===== config.mk =====
export PLATFORM = asap7
export DESIGN_NAME = atm_cash_dispenser
export DESIGN_NICKNAME = d
export VERILOG_FILES = /design/src/rtl/atm_pkg.sv /design/src/rtl/atm_note_counter.sv /design/src/rtl/atm_cash_dispenser.sv
export SDC_FILE = /design/constraint.sdc
export NUM_CORES = 1
export LEC_CHECK = 0
export BUFFER_PORTS_ARGS = -buffer_cell BUFx2_ASAP7_75t_R
export CAP_MARGIN = 10
export CORE_UTILIZATION = 50
export CORNER = TC
export CTS_BUF_LIST = BUFx2_ASAP7_75t_R BUFx4_ASAP7_75t_R BUFx8_ASAP7_75t_R
export CTS_CLUSTER_DIAMETER = 40
export DETAILED_ROUTE_END_ITERATION = 10
export PLACE_DENSITY = 0.76
export SYNTH_ARGS = -nofsm -noshare
export SYNTH_HDL_FRONTEND = slang
export SYNTH_SLANG_ARGS = --single-unit

===== constraint.sdc =====
# times in ps, capacitances in fF
create_clock -name clk -period 370 [get_ports clk]
set_input_delay 92.5 -clock clk [delete_from_list [all_inputs] [get_ports clk]]
set_output_delay 92.5 -clock clk [all_outputs]
set_load 1 [all_outputs]

===== src/rtl/atm_pkg.sv =====
// Shared definitions for the ATM cash dispenser: FSM state encoding and
// reject codes reported back to the controller.
package atm_pkg;

  // Dispenser FSM states; the numeric values are visible on the state port.
  typedef enum logic [2:0] {
    D_IDLE    = 3'd0,
    D_CHECK   = 3'd1,
    D_FEED    = 3'd2,
    D_PRESENT = 3'd3
  } disp_state_t;

  // Reason a withdraw request was refused.
  typedef enum logic [1:0] {
    RJ_NONE       = 2'd0,
    RJ_BAD_AMOUNT = 2'd1,
    RJ_TOO_MANY   = 2'd2,
    RJ_NO_CASH    = 2'd3
  } reject_code_t;

  // Width of note counts (cassette and per-transaction), cassette <= 4095.
  localparam int CNT_W = 12;

endpackage


===== src/rtl/atm_note_counter.sv =====
// Iterative-subtraction validator: turns a requested amount into a note count
// one subtraction per cycle, and decides whether the request can be served.
// The note count is also decremented by the feeder as notes leave.
module atm_note_counter
  import atm_pkg::*;
#(
  parameter int NOTE_VALUE = 100,
  parameter int MAX_NOTES  = 40
) (
  input  logic             clk,
  input  logic             reset,
  input  logic             load,
  input  logic             check_en,
  input  logic             dec,
  input  logic [15:0]      amount,
  input  logic [CNT_W-1:0] avail,
  output logic             done,
  output logic [CNT_W-1:0] count,
  output reject_code_t     err_code
);

  logic [15:0]      rem_r;
  logic [CNT_W-1:0] cnt_r;
  logic             can_sub_s;
  logic             at_max_s;

  assign count = cnt_r;

  // Decide, for the current remainder/count, whether this step subtracts or concludes.
  always_comb begin
    can_sub_s = (rem_r >= 16'(NOTE_VALUE));
    at_max_s  = (cnt_r == CNT_W'(MAX_NOTES));
    done      = 1'b0;
    err_code  = RJ_NONE;
    if (can_sub_s) begin
      if (at_max_s) begin
        done     = check_en;
        err_code = RJ_TOO_MANY;
      end else begin
        done     = 1'b0;
        err_code = RJ_NONE;
      end
    end else if ((rem_r != 16'd0) || (cnt_r == {CNT_W{1'b0}})) begin
      done     = check_en;
      err_code = RJ_BAD_AMOUNT;
    end else if (cnt_r > avail) begin
      done     = check_en;
      err_code = RJ_NO_CASH;
    end else begin
      done     = check_en;
      err_code = RJ_NONE;
    end
  end

  // Remainder and note-count registers: load, subtract step, or feeder decrement.
  always_ff @(posedge clk) begin
    if (reset) begin
      rem_r <= 16'd0;
      cnt_r <= {CNT_W{1'b0}};
    end else if (load) begin
      rem_r <= amount;
      cnt_r <= {CNT_W{1'b0}};
    end else if (check_en && can_sub_s && !at_max_s) begin
      rem_r <= rem_r - 16'(NOTE_VALUE);
      cnt_r <= cnt_r + {{(CNT_W-1){1'b0}}, 1'b1};
    end else if (dec) begin
      cnt_r <= cnt_r - {{(CNT_W-1){1'b0}}, 1'b1};
    end else begin
      rem_r <= rem_r;
      cnt_r <= cnt_r;
    end
  end

endmodule


===== src/rtl/atm_cash_dispenser.sv =====
// Cash dispenser responder: validates a withdraw amount, feeds notes from the
// cassette at a fixed mechanical rate, presents them and reports completion.
module atm_cash_dispenser
  import atm_pkg::*;
#(
  parameter int NOTE_VALUE     = 100,
  parameter int MAX_NOTES      = 40,
  parameter int CASSETTE_DEPTH = 2000,
  parameter int NOTE_CYCLES    = 4,
  parameter int TAKE_TIMEOUT   = 1000
) (
  input  logic        clk,
  input  logic        reset,
  input  logic        dispense_req,
  input  logic [15:0] amount,
  input  logic        refill,
  input  logic        cash_taken,
  output logic        busy,
  output logic        note_feed,
  output logic        shutter_open,
  output logic        cash_eject,
  output logic        retract,
  output logic        reject,
  output logic [1:0]  reject_code,
  output logic [11:0] notes_remaining,
  output logic [2:0]  state
);

  disp_state_t      state_r, state_nx_s;
  logic [15:0]      feed_tmr_r, feed_tmr_nx_s;
  logic [31:0]      take_tmr_r, take_tmr_nx_s;
  logic [CNT_W-1:0] notes_r, notes_nx_s;
  reject_code_t     rcode_r, rcode_nx_s;
  logic             eject_r, eject_nx_s;
  logic             retract_r, retract_nx_s;
  logic             load_s, check_en_s, dec_s, done_s;
  logic [CNT_W-1:0] cnt_s;
  reject_code_t     err_s;

  assign check_en_s      = (state_r == D_CHECK);
  assign busy            = (state_r != D_IDLE);
  assign shutter_open    = (state_r == D_PRESENT);
  assign cash_eject      = eject_r;
  assign retract         = retract_r;
  assign reject_code     = rcode_r;
  assign notes_remaining = notes_r;
  assign state           = state_r;

  atm_note_counter #(
    .NOTE_VALUE (NOTE_VALUE),
    .MAX_NOTES  (MAX_NOTES)
  ) u_note_counter (
    .clk      (clk),
    .reset    (reset),
    .load     (load_s),
    .check_en (check_en_s),
    .dec      (dec_s),
    .amount   (amount),
    .avail    (notes_r),
    .done     (done_s),
    .count    (cnt_s),
    .err_code (err_s)
  );

  // Next-state and pulse decode for the dispense sequence.
  always_comb begin
    state_nx_s    = state_r;
    feed_tmr_nx_s = feed_tmr_r;
    take_tmr_nx_s = take_tmr_r;
    notes_nx_s    = notes_r;
    rcode_nx_s    = rcode_r;
    eject_nx_s    = 1'b0;
    retract_nx_s  = 1'b0;
    load_s        = 1'b0;
    dec_s         = 1'b0;
    note_feed     = 1'b0;
    reject        = 1'b0;
    case (state_r)
      D_IDLE: begin
        // A request takes priority over a refill in the same cycle.
        if (dispense_req) begin
          load_s     = 1'b1;
          rcode_nx_s = RJ_NONE;
          state_nx_s = D_CHECK;
        end else if (refill) begin
          notes_nx_s = CNT_W'(CASSETTE_DEPTH);
        end else begin
          notes_nx_s = notes_r;
        end
      end
      D_CHECK: begin
        if (done_s) begin
          if (err_s != RJ_NONE) begin
            reject     = 1'b1;
            rcode_nx_s = err_s;
            state_nx_s = D_IDLE;
          end else begin
            feed_tmr_nx_s = 16'd0;
            state_nx_s    = D_FEED;
          end
        end else begin
          state_nx_s = D_CHECK;
        end
      end
      D_FEED: begin
        if (feed_tmr_r == 16'(NOTE_CYCLES - 1)) begin
          note_feed     = 1'b1;
          dec_s         = 1'b1;
          notes_nx_s    = notes_r - {{(CNT_W-1){1'b0}}, 1'b1};
          feed_tmr_nx_s = 16'd0;
          if (cnt_s == {{(CNT_W-1){1'b0}}, 1'b1}) begin
            take_tmr_nx_s = 32'd0;
            state_nx_s    = D_PRESENT;
          end else begin
            state_nx_s = D_FEED;
          end
        end else begin
          feed_tmr_nx_s = feed_tmr_r + 16'd1;
        end
      end
      D_PRESENT: begin
        // Taking the cash wins over a coincident timeout.
        if (cash_taken) begin
          eject_nx_s = 1'b1;
          state_nx_s = D_IDLE;
        end else if (take_tmr_r == 32'(TAKE_TIMEOUT - 1)) begin
          eject_nx_s   = 1'b1;
          retract_nx_s = 1'b1;
          state_nx_s   = D_IDLE;
        end else begin
          take_tmr_nx_s = take_tmr_r + 32'd1;
        end
      end
      default: begin
        state_nx_s = D_IDLE;
      end
    endcase
  end

  // State, timers, cassette count, reject code and registered completion pulses.
  always_ff @(posedge clk) begin
    if (reset) begin
      state_r    <= D_IDLE;
      feed_tmr_r <= 16'd0;
      take_tmr_r <= 32'd0;
      notes_r    <= CNT_W'(CASSETTE_DEPTH);
      rcode_r    <= RJ_NONE;
      eject_r    <= 1'b0;
      retract_r  <= 1'b0;
    end else begin
      state_r    <= state_nx_s;
      feed_tmr_r <= feed_tmr_nx_s;
      take_tmr_r <= take_tmr_nx_s;
      notes_r    <= notes_nx_s;
      rcode_r    <= rcode_nx_s;
      eject_r    <= eject_nx_s;
      retract_r  <= retract_nx_s;
    end
  end

endmodule


* Word level (Yosys, flattened, before mapping)
Index checks and enable logic that the tools add are counted.
** Word-level totals
- Bits in writable memories :: 0
- Memories :: 0
- Register bits :: 95
- Input port bits :: 21
- Word-level logic and storage cells :: 103
- ROM bits :: 0
- Latch bits :: 0
** Cells by class
- Bitwise operators :: 1
- $mul :: 0
- Order comparisons :: 2
- Muxes and demuxes :: 44
- Div/mod/pow operators :: 0
- Add/sub/neg operators :: 6
- Eq/ne operators :: 18
- Shift-type cells :: 0
- Reductions and logical operators :: 23
** Operators with widths (number)
- $mux W32 :: 4
- $mux W16 :: 5
- $pmux W32 S2 :: 1
- $mux W12 :: 5
- $add A32 B1 Y32 const B :: 1
- $eq A32 B10 Y1 const B :: 1
- $pmux W16 S2 :: 1
- $pmux W12 S2 :: 1
- $sub A12 B1 Y12 const B :: 2
- $ne A2 B2 Y1 const B :: 10
- $add A16 B1 Y16 const B :: 1
- $eq A16 B2 Y1 const B :: 1
- $ge A16 B7 Y1 const B :: 1
- $mux W2 :: 8
- $reduce_bool A16 Y1 :: 1
- $sub A16 B7 Y16 const B :: 1
- $mux W3 :: 5
- $reduce_bool A2 Y1 :: 7
- $add A12 B1 Y12 const B :: 1
- $eq A12 B1 Y1 const B :: 1
- $eq A12 B6 Y1 const B :: 1
- $gt A12 B12 Y1 :: 1
- $logic_not A12 Y1 :: 1
- $mux W1 :: 12
- other kinds (16) :: 21

* Depth between registers and ports, before layout
Gate-level depths: netlist of the first run.
- Depth in word-level cells :: 8
- Mapped depth :: 9
- Depth with buffers taken out :: 7

* Modules after synthesis
Synthesis of the first run repeated with hierarchy kept, for this count alone.
** Second synthesis, totals
- Cell total of the unflattened synthesis :: 733
- Area, all modules :: 89.900 um^2
** Modules (own cells, without submodules)
- atm_cash_dispenser :: instances 1, cells an instance 460, seq. area each 19.246 um^2, area an instance 56.089 um^2
- atm_note_counter :: instances 1, cells an instance 273, seq. area each 8.165 um^2, area an instance 33.811 um^2

* Worst setup path after synthesis of the first run
OpenSTA, ideal clock, no wires.
- Path type :: reg2out
- Start :: register u_note_counter.cnt_r[8], in the netlist u_note_counter.count[8]
- End :: output reject
- Stages on the path, launching flop included :: 8
- Path slack :: -16.4 ps
- Data required time :: 277.5 ps
- Buffers on the path :: 0
- Data arrival time :: 293.9 ps
- Path through :: DFFHQNx1 > XOR2x2 > OR4x1 > OR4x1 > OR4x1 > AO31x2 > OAI21x1 > OA21x2
** On the way
- Cells in the longest elaborated chain, start to end :: 8
** Ends and longest elaborated chain
- start, declared :: line atm_note_counter.sv:23 : logic [CNT_W-1:0] cnt_r;
- start signal, assigned :: line atm_note_counter.sv:59 : cnt_r <= {CNT_W{1'b0}};
- start signal, assigned :: line atm_note_counter.sv:62 : cnt_r <= {CNT_W{1'b0}};
- start signal, assigned :: line atm_note_counter.sv:65 : cnt_r <= cnt_r + {{(CNT_W-1){1'b0}}, 1'b1};
- $gt A12 B12 Y1 or $logic_not A12 Y1 (tied branches) :: line atm_note_counter.sv:46, atm_note_counter.sv:43
- $mux W2 or $logic_or A1 B1 Y1 (tied branches) :: line atm_note_counter.sv:46, atm_note_counter.sv:43
- $mux W2 :: line atm_note_counter.sv:43 : end else if ((rem_r != 16'd0) || (cnt_r == {CNT_W{1'b0}})) begin
- $mux W2 :: line atm_note_counter.sv:35 : if (can_sub_s) begin
- $reduce_bool A2 Y1 :: line atm_cash_dispenser.sv:93 : if (err_s != RJ_NONE) begin
- $mux W1 :: line atm_cash_dispenser.sv:93
- $mux W1 * :: line atm_cash_dispenser.sv:92 : if (done_s) begin
- $mux W1 * :: line atm_cash_dispenser.sv:78 : case (state_r)
- end, declared :: line atm_cash_dispenser.sv:23 : output logic reject,
Mark *: on every way between the ends. The rest lies on a longest branch, timed or not.

* Final worst setup path of the first run
- Start :: register u_note_counter.cnt_r[10], in the netlist u_note_counter.count[10]
- End :: output reject
Same word-level chain as after synthesis.

==> qor.csv, run 1 <==
metric,value,unit
initial DRC count,125,
reg2reg path depth,8,
share of cells above drive strength 1,39.7,%
synth unique cells,40,
M2 WL,658,microns
# H-tree levels,3,
TritonCTS clock tree,done,
Nets,777,
run status,"finished, violations left",
DRC,0,
DR vias/cell,7.43,
Routed wire per std cell,1.94,microns
CP max stage cell,DFFHQNx1,
Worst Hold Path Cells,3,
PortBufs,42,
min-delay src,cash_taken,
period utilization,122,%
M4 WL,114,microns
clock sink count,94,
worst-path fanout max,2,
worst hold path endpoint,retract,
RePlAce Congestion,0.558,
Most Frequent Cell on Critical Path,OR4x1,
largest net degree at the start of global routing,27,
dpl ws,-12.7,ps
ys flop type,DFFHQNx1,
GRT Total Usage,9.19,%
Worst EP required,278,ps
first-pass GRT wire length,2710,microns
FF-to-FF setup slack,11,ps
Syn Area/Cell,0.126,sq um
Die Y,14.9,microns
critical path launch point type,register,
via count,6346,
clock skew,4.09,ps
max_cap viols,0,
Fillers,831,
Max Slew Vio Count,0,
worst skew pair latency,66,ps
FMAX,2220,MHz
final WL,1660,microns
CORE AREA,162,sq um
ys async rst share,0,%
Routed Antenna Nets,0,
RSZ-0062 raised after global routing,yes,
1st-pass router iterations,3,
M3 wire length,856,microns
"Arr. time, crit path",359,ps
Cells after Synth,654,
Inserted Diodes,0,
Final Core Density,58.5,%
area delta synth->final,15.0,%
clock buffer depth,2,
Synth area leader,DFFHQNx1,
Chip Width,14.9,microns
peak supply drop,2.51,mV
power per cell area,6850,mW/mm^2
HP Class,in -> reg,
vias in the first global route,5951,
top cell type's share of synthesized area,33.2,%
final hold viol count,0,
Pleak,97.9,nW
sequential area share after synthesis,33.2,%
Crit Path Class,reg -> out,
relative slew slack,62.8,%
CP Capture Type,primary output,
synth warn,1,
failing checks,negative setup slack,
Placement Rows,47,
CTS clock-pin slew for the worst setup and hold paths,26,ps
Mapped Area,82.6,sq um
HPWL after detailed placement,1270,microns
total clock buffers created by CTS,9,
final worst slack,-81.4,ps
"top cells by area, synth","DFFHQNx1, OAI21x1, AND3x1",
Mapped Nets,675,
ordered list of cells on the worst path,XOR2x2 -> OR4x1 -> OR4x1 -> OR4x1 -> AO31x2 -> OAI21x1 -> OA21x2 -> BUFx3,
storage element area,27.4,sq um
area occupied by multi-input gates,50.2,sq um
die area,221,sq um
post-layout minimum cycle time,451,ps
"Setup violations, final",1,
Hold Worst Slack,50.4,ps
Ports,44,
Initial Utilization,50.9,%
reg2reg start,u_note_counter.count[9],
GRT overflow,0,
Root Buffer,BUFx4,
r2r endpoint,u_note_counter.count[10],
Yosys reg bits,94,
Worst Tran Pin Value,119,ps
hold_buf cts,0,
delay of the slowest cell on the worst path,59,ps
## state kept, by name, indices dropped and copies added, names as in the netlist
name	flops
feed_tmr_r	16
cash_eject	1
reject_code	2
notes_remaining	12
state	2
take_tmr_r	32
u_note_counter.rem_r	16
retract	1
u_note_counter.count	12
## critical path: cells and delay by family, from the launching register on
kind                   cells  cell delay [ps]
AND/OR/NAND/NOR            3              122
AO/OA/AOI/OAI              3               62
buffers and inverters      1               17
flip-flops                 1               59
XOR/XNOR                   1               32
## synthesized netlist by cell type (all sizes together), types with 3 or more instances
| cell type | count |
|---|---|
| NAND2 | 23 |
| OR5 | 8 |
| OA211 | 20 |
| NOR2 | 17 |
| INV | 63 |
| AND4 | 21 |
| OAI21 | 33 |
| AOI21 | 24 |
| AO21 | 41 |
| OR2 | 20 |
| BUF | 32 |
| AND5 | 11 |
| XOR2 | 14 |
| AO221 | 3 |
| XNOR2 | 22 |
| OA21 | 35 |
| AO32 | 3 |
| OR4 | 19 |
| AND3 | 43 |
| OR3 | 43 |
| DFFHQN | 94 |
| AOI211 | 11 |
| AND2 | 40 |
## kinds of logic (layout without fill, tap and decap cells)
group,after synthesis,count (layout),share of synthesized area [%]
flip-flops,94,94,33.2
XOR/XNOR,36,36,6.99
AO/OA/AOI/OAI,179,179,24.9
adder cells (fa/ha/maj),1,1,0.159
buffers and inverters,95,201,6.39
other,1,1,0.0530
AND/OR/NAND/NOR,248,248,28.4
## worst max path at each step
| stage | startpoint | endpoint | slack [ps] | cells past startpoint |
|---|---|---|---|---|
| detailed placement | notes_remaining[10] | reject | -13 | 8 |
| global placement | notes_remaining[11] | reject | -8 | 8 |
| global route | u_note_counter.count[10] | reject | -94 | 9 |
| CTS | notes_remaining[8] | reject | -86 | 8 |
| finish | u_note_counter.count[10] | reject | -81 | 8 |
| floorplan | u_note_counter.count[11] | reject | -6 | 7 |
## metal layers
layer | up-vias | share of wire [%] | global-route usage, %
M7 | - | 0 | 0
M3 | 284 | 52 | 19.7
M2 | 3497 | 40 | 20.5
M1 | 2530 | - | -
M4 | 35 | 6.9 | 1.80
M6 | 0 | 0 | 0
M5 | 0 | 1.9 | 2.27
## layout by cell type (no fill, tap or decap), types with 9 or more instances in the layout
master    instances
OA21x2           35
AND3x1           41
INVx1            63
BUFx2            44
XOR2x2           14
AOI21x1          24
OR2x2            20
AND4x1           21
OAI21x1          33
NAND2x1          23
BUFx3            79
DFFHQNx1         94
OR3x1            42
BUFx4             9
AND2x2           40
AOI211x1         11
AO21x1           40
NOR2x1           17
OA211x2          20
XNOR2x2          22
OR4x1            19
## where the power goes
part,switching [W],total [W],internal [W],leakage (nW)
Combinational,0.0000737,0.000156,0.0000821,75.5
Sequential,0.0000110,0.000328,0.000317,20.7
Clock,0.0000962,0.000167,0.0000706,1.81
Total,0.000181,0.000650,0.000469,97.9
## through the flow
stage	total power (W)	TNS (ps)	instances	area [sq um]
2_1_floorplan	0.000468	-7.69	654	82.6
3_3_place_gp	0.000493	-8.13	834	92.7
3_5_place_dp	0.000496	-12.7	834	92.7
4_1_cts	0.000651	-86.3	852	94.6
5_1_grt	0.000668	-94.3	854	95.0
6_report	0.000650	-81.4	854	95.0
## timing repair
item                       4_1_cts  5_1_grt
setup endpoints to repair        2        2
pin swaps                        7        5
setup buffers                    3        2
cloned                           0        0
resized for setup                3        1
## final cells by class
class	count	share of cell area, %
inverters	63	2.90
multi-input cells	464	52.8
well taps	94	2.89
flip-flops and latches	94	28.9
clock inverters	1	0.0614
clock buffers	14	1.57
repair buffers	123	10.9
tie cells	1	0.0460
Note: power is estimated with default switching activity, not from simulation.
==> run 2: changes to the inputs <==
Settings changed: CORE_MARGIN set to 1.2, CORE_UTILIZATION 50 to 38, GPL_TIMING_DRIVEN set to 0, PLACE_DENSITY 0.76 to 0.61.
==> run 2 against run 1 <==
Compared with the run above: the flow still finishes with violations (negative setup slack); clock power is 14% higher; final cell count grew 0.94%; register-to-register slack got worse by 3 ps; combinational power about the same; total power is 3.3% higher; critical path depth unchanged; global-route usage shrank 1.9 points; worst hold slack worse by 7.2 ps; clock skew is 2.8 ps higher.
==> qor.csv, run 2 (synthesis results as in run 1) <==
metric,value,unit
run status,"finished, violations left",
failing checks,negative setup slack,
"Arr. time, crit path",375,ps
CP Capture Type,primary output,
Ports,44,
most flop-heavy register,take_tmr_r,
FMAX,2140,MHz
hold_buf cts,0,
internal power,0.000457,W
dpl ws,-46.2,ps
Final Core Density,44.7,%
min-delay src,amount[15],
worst skew pair latency,71,ps
CTS clock-pin slew for the worst setup and hold paths,34,ps
critical path launch point type,register,
Pwr Total,0.000672,W
1st-pass router iterations,3,
Die Y,17.1,microns
power share of the combinational group,23.0,%
Root Buffer,BUFx4,
Chip Width,17.1,microns
reg2reg start,notes_remaining[11],
die area,294,sq um
Sw Ratio,32.0,%
clock skew,6.85,ps
worst path bufs/invs,1,
Worst EP required,278,ps
CORE AREA,214,sq um
relative slew slack,71.8,%
sequential share of power,48.8,%
"Cell Area, Placed",88.8,sq um
Fillers,1054,
clock power share,28.2,%
placed cells,804,
delay of the slowest cell on the worst path,65,ps
max FFs per register,32,
power per cell area,7010,mW/mm^2
share of cells above drive strength 1,40.5,%
"most common cell after layout, fill and taps aside",DFFHQNx1,
# H-tree levels,3,
Routed Antenna Nets,0,
final worst slack,-97.1,ps
Finished Cell Area,95.8,sq um
ordered list of cells on the worst path,XOR2x2 -> OR4x1 -> OR4x1 -> OR4x1 -> AO31x2 -> OAI21x1 -> OA21x2 -> BUFx3,
HP Class,in -> reg,
CP max stage cell,DFFHQNx1,
max_cap viols,0,
worst-path fanout max,2,
period utilization,126,%
clock buffer depth,2,
Crit Path Class,reg -> out,
crit path launch,notes_remaining[11],
area delta synth->final,16.0,%
vias in the first global route,5815,
Inserted Diodes,0,
area occupied by multi-input gates,50.6,sq um
Max Slew Vio Count,0,
final WL,1810,microns
post-layout minimum cycle time,467,ps
storage element area,27.5,sq um
Pleak,96.3,nW
RePlAce Congestion,0.536,
peak supply drop,2.20,mV
Worst Tran Pin Value,90.4,ps
total clock buffers created by CTS,9,
Regs by FF count,"take_tmr_r (32), feed_tmr_r (16), u_note_counter.rem_r (16)",
Most Frequent Cell on Critical Path,OR4x1,
RSZ-0062 raised after global routing,yes,
"Setup violations, final",1,
PortBufs,42,
CP top delay family,simple AND/OR/NAND/NOR gates,
Nets,770,
initial DRC count,131,
via count,6376,
Placement Rows,54,
HPWL after detailed placement,1300,microns
GRT Total Usage,7.26,%
DRC,0,
clock sink count,94,
final hold viol count,0,
GRT overflow,0,
net switching power,0.000215,W
Routed wire per std cell,2.10,microns
TritonCTS clock tree,done,
fin cells,862,
first-pass GRT wire length,2860,microns
largest net degree at the start of global routing,20,
most frequent cells in the layout,"DFFHQNx1, INVx1, BUFx2",
Initial Utilization,38.6,%
DR vias/cell,7.40,
-- run 2: cell types whose count changed in the layout (fill, tap and decap cells not counted), moves of 3 or more --
cell	before	now
DFFHQNx2	0	3
DFFHQNx1	94	91
BUFx3	79	51
INVx6	0	3
BUFx2	44	61
-- run 2: final timing paths --
path | cells after the start | slack, ps | end
worst max-delay path | 8 | -97 | reject
worst min-delay path | 2 | 43 | u_note_counter.rem_r[15]
worst max register to register | 10 | 8 | state[1]
worst min register to register | 1 | 55 | take_tmr_r[22]
-- run 2: layer usage --
metal  routed length (microns)  GRT usage [%]  vias to the layer above
M1                           -              -                     2517
M2                         774           17.1                     3549
M3                         883           14.7                      282
M4                         126           2.01                       28
M5                          25           1.33                        0
M6                           0              0                        0
M7                           0              0                        -
-- run 2: cell type report --
| type | instances | share of cell area (%) |
|---|---|---|
| multi-input cells | 464 | 52.8 |
| flip-flops and latches | 94 | 28.7 |
| repair buffers | 86 | 7.26 |
| well taps | 108 | 3.29 |
| inverters | 63 | 2.89 |
| plain buffers | 30 | 2.59 |
| clock inverters | 7 | 1.51 |
| clock buffers | 9 | 0.959 |
| tie cells | 1 | 0.0457 |
-- run 2: power groups by stage --
stage | sequential, W | clock (W) | combinational, W
3_5_place_dp | 0.000343 | 0 | 0.000147
5_1_grt | 0.000328 | 0.000200 | 0.000162
2_1_floorplan | 0.000341 | 0 | 0.000127
6_report | 0.000327 | 0.000190 | 0.000155
3_3_place_gp | 0.000343 | 0 | 0.000146
4_1_cts | 0.000328 | 0.000192 | 0.000153
-- run 2: stage by stage --
step | hold slack (ps) | setup TNS [ps]
after floorplan | 52.8 | -7.69
after global placement | 55.8 | -102
after detailed placement | 55.2 | -126
after CTS | 40.9 | -99.9
after global routing | 38.3 | -112
final | 43.1 | -97.1
-- run 2: repair_timing --
| action | 4_1_cts | 5_1_grt |
|---|---|---|
| gates resized for setup | 13 | 10 |
| cloned | 0 | 1 |
| endpoints found under the setup margin | 19 | 27 |
| pin swaps | 4 | 11 |
| setup buffers | 31 | 12 |
==> run 3: changes to the inputs <==
Settings changed: CORE_UTILIZATION 38 to 50, PLACE_DENSITY 0.61 to 0.76.
==> run 3 against run 2 <==
Compared with the run above: the flow still finishes with violations (negative setup slack); sequential share of layout area up 0.42 points; clock-buffer cell count increased by 1; via count about the same; sequential power is essentially flat; global-route usage is 1.8 points higher; final cell count decreased by 2.2%; core utilization increased by 13 points; die area is 21% lower; register-to-register slack about the same; setup slack gained 4.1 ps.
==> qor.csv, run 3 (synthesis results as in run 1) <==
metric,value,unit
Worst Tran Pin Value,95.4,ps
Regs by FF count,"take_tmr_r (32), feed_tmr_r (16), u_note_counter.rem_r (16)",
die area,233,sq um
"Setup violations, final",1,
share of cells above drive strength 1,39.8,%
peak supply drop,2.31,mV
most flop-heavy register,take_tmr_r,
GRT overflow,0,
HPWL after detailed placement,1260,microns
DR vias/cell,7.57,
Placement Rows,47,
Hold Worst Slack,46.8,ps
Inserted Diodes,0,
max FFs per register,32,
internal power,0.000452,W
FMAX,2160,MHz
"Arr. time, crit path",371,ps
period utilization,125,%
initial DRC count,170,
RePlAce Congestion,0.583,
largest net degree at the start of global routing,17,
HP Class,in -> reg,
clock skew,5.86,ps
DRC,0,
ordered list of cells on the worst path,XOR2x2 -> OR4x1 -> OR4x1 -> OR4x1 -> AO31x2 -> OAI21x1 -> OA21x2 -> BUFx3,
via count,6379,
CORE AREA,162,sq um
run status,"finished, violations left",
total clock buffers created by CTS,9,
Chip Width,15.3,microns
clock power share,25.7,%
M3 wire length,901,microns
most frequent cells in the layout,"DFFHQNx1, INVx1, BUFx2",
post-layout minimum cycle time,463,ps
"most common cell after layout, fill and taps aside",DFFHQNx1,
GRT Total Usage,9.11,%
CP Capture Type,primary output,
net switching power,0.000196,W
Crit Path Class,reg -> out,
clock buffer depth,2,
Sw Ratio,30.3,%
relative slew slack,70.2,%
Pleak,94.8,nW
Routed wire per std cell,2.08,microns
# H-tree levels,3,
max_cap viols,0,
Pwr Total,0.000648,W
first-pass GRT wire length,2760,microns
1st-pass router iterations,4,
hold_buf cts,0,
critical path launch point type,register,
M2 WL,672,microns
clock sink count,94,
Nets,765,
Max Used Layer,M5,
M4 WL,147,microns
Die Y,15.3,microns
RSZ-0062 raised after global routing,yes,
final worst slack,-93.0,ps
Worst EP required,278,ps
fin cells,843,
placed cells,790,
sequential share of power,50.6,%
vias in the first global route,5762,
Finished Cell Area,94.4,sq um
failing checks,negative setup slack,
TritonCTS clock tree,done,
"Cell Area, Placed",88.4,sq um
power share of the combinational group,23.7,%
worst-path fanout max,2,
Initial Utilization,50.9,%
Most Frequent Cell on Critical Path,OR4x1,
CP max stage cell,DFFHQNx2,
PortBufs,42,
Max Slew Vio Count,0,
final WL,1760,microns
delay of the slowest cell on the worst path,67,ps
Routed Antenna Nets,0,
Ports,44,
Fin Setup TNS,-93.0,ps
area delta synth->final,14.3,%
worst skew pair latency,69,ps
power per cell area,6860,mW/mm^2
Root Buffer,BUFx4,
final hold viol count,0,
CTS clock-pin slew for the worst setup and hold paths,30,ps
run 3: cell count changes in the layout (fill, tap and decap cells not counted), sizes merged:
cell / before / now
BUF: 125 / 121
CKINVDC: 3 / 2
run 3: path summary, 6_finish.rpt:
| check | from | end | slack, ps | cells past startpoint |
|---|---|---|---|---|
| max | u_note_counter.count[9] | reject | -93 | 8 |
| min | amount[15] | u_note_counter.rem_r[15] | 47 | 2 |
| max reg2reg | u_note_counter.count[9] | state[1] | 8 | 9 |
| min reg2reg | take_tmr_r[22] | take_tmr_r[22] | 55 | 1 |
run 3: power by group through the flow:
stage               Clock [W]  Sequential, W  Combinational, W
detailed placement          0       0.000343          0.000147
CTS                  0.000169       0.000328          0.000152
floorplan                   0       0.000341          0.000127
global placement            0       0.000343          0.000145
global route         0.000176       0.000329          0.000160
finish               0.000166       0.000328          0.000154
run 3: what timing repair did:
| action | CTS | global route |
|---|---|---|
| endpoints found under the hold margin | 0 | 0 |
| pin swaps | 4 | 6 |
| resized for setup | 11 | 11 |
| endpoints found under the setup margin | 18 | 24 |
| setup buffers | 31 | 7 |
| gates cloned | 0 | 1 |
run 3: final cells by class:
class                      instances  area [sq um]
tie                                1        0.0437
buffer                            30          2.48
clock buffer                      10         0.991
inverter                          63          2.77
clock inverter                     6         0.948
tap                               94          2.74
fill                             828          68.0
multi-input combinational        464          50.4
sequential                        94          27.5
timing repair buffer              81          6.56
run 3: critical path, delay by kind of cell, from the launching register on:
family                 cells  cell delay [ps]
buffers and inverters      1               17
AND/OR/NAND/NOR            3              122
XOR/XNOR                   1               30
AO/OA/AOI/OAI              3               66
flip-flops                 1               67
run 3: per-stage QoR:
step / utilization [%] / setup WS [ps]
6_report: 58.1 / -93.0
5_1_grt: 58.1 / -105
4_1_cts: 57.6 / -96.8
3_5_place_dp: 54.4 / -43.6
3_3_place_gp: 54.4 / -42.4
2_1_floorplan: - / -5.76
run 3: layer usage:
metal,global-route usage (%),vias to the layer above
M5,1.66,0
M4,2.55,44
M6,0,0
M7,0,-
M1,-,2507
M3,19.4,348
M2,20.3,3480
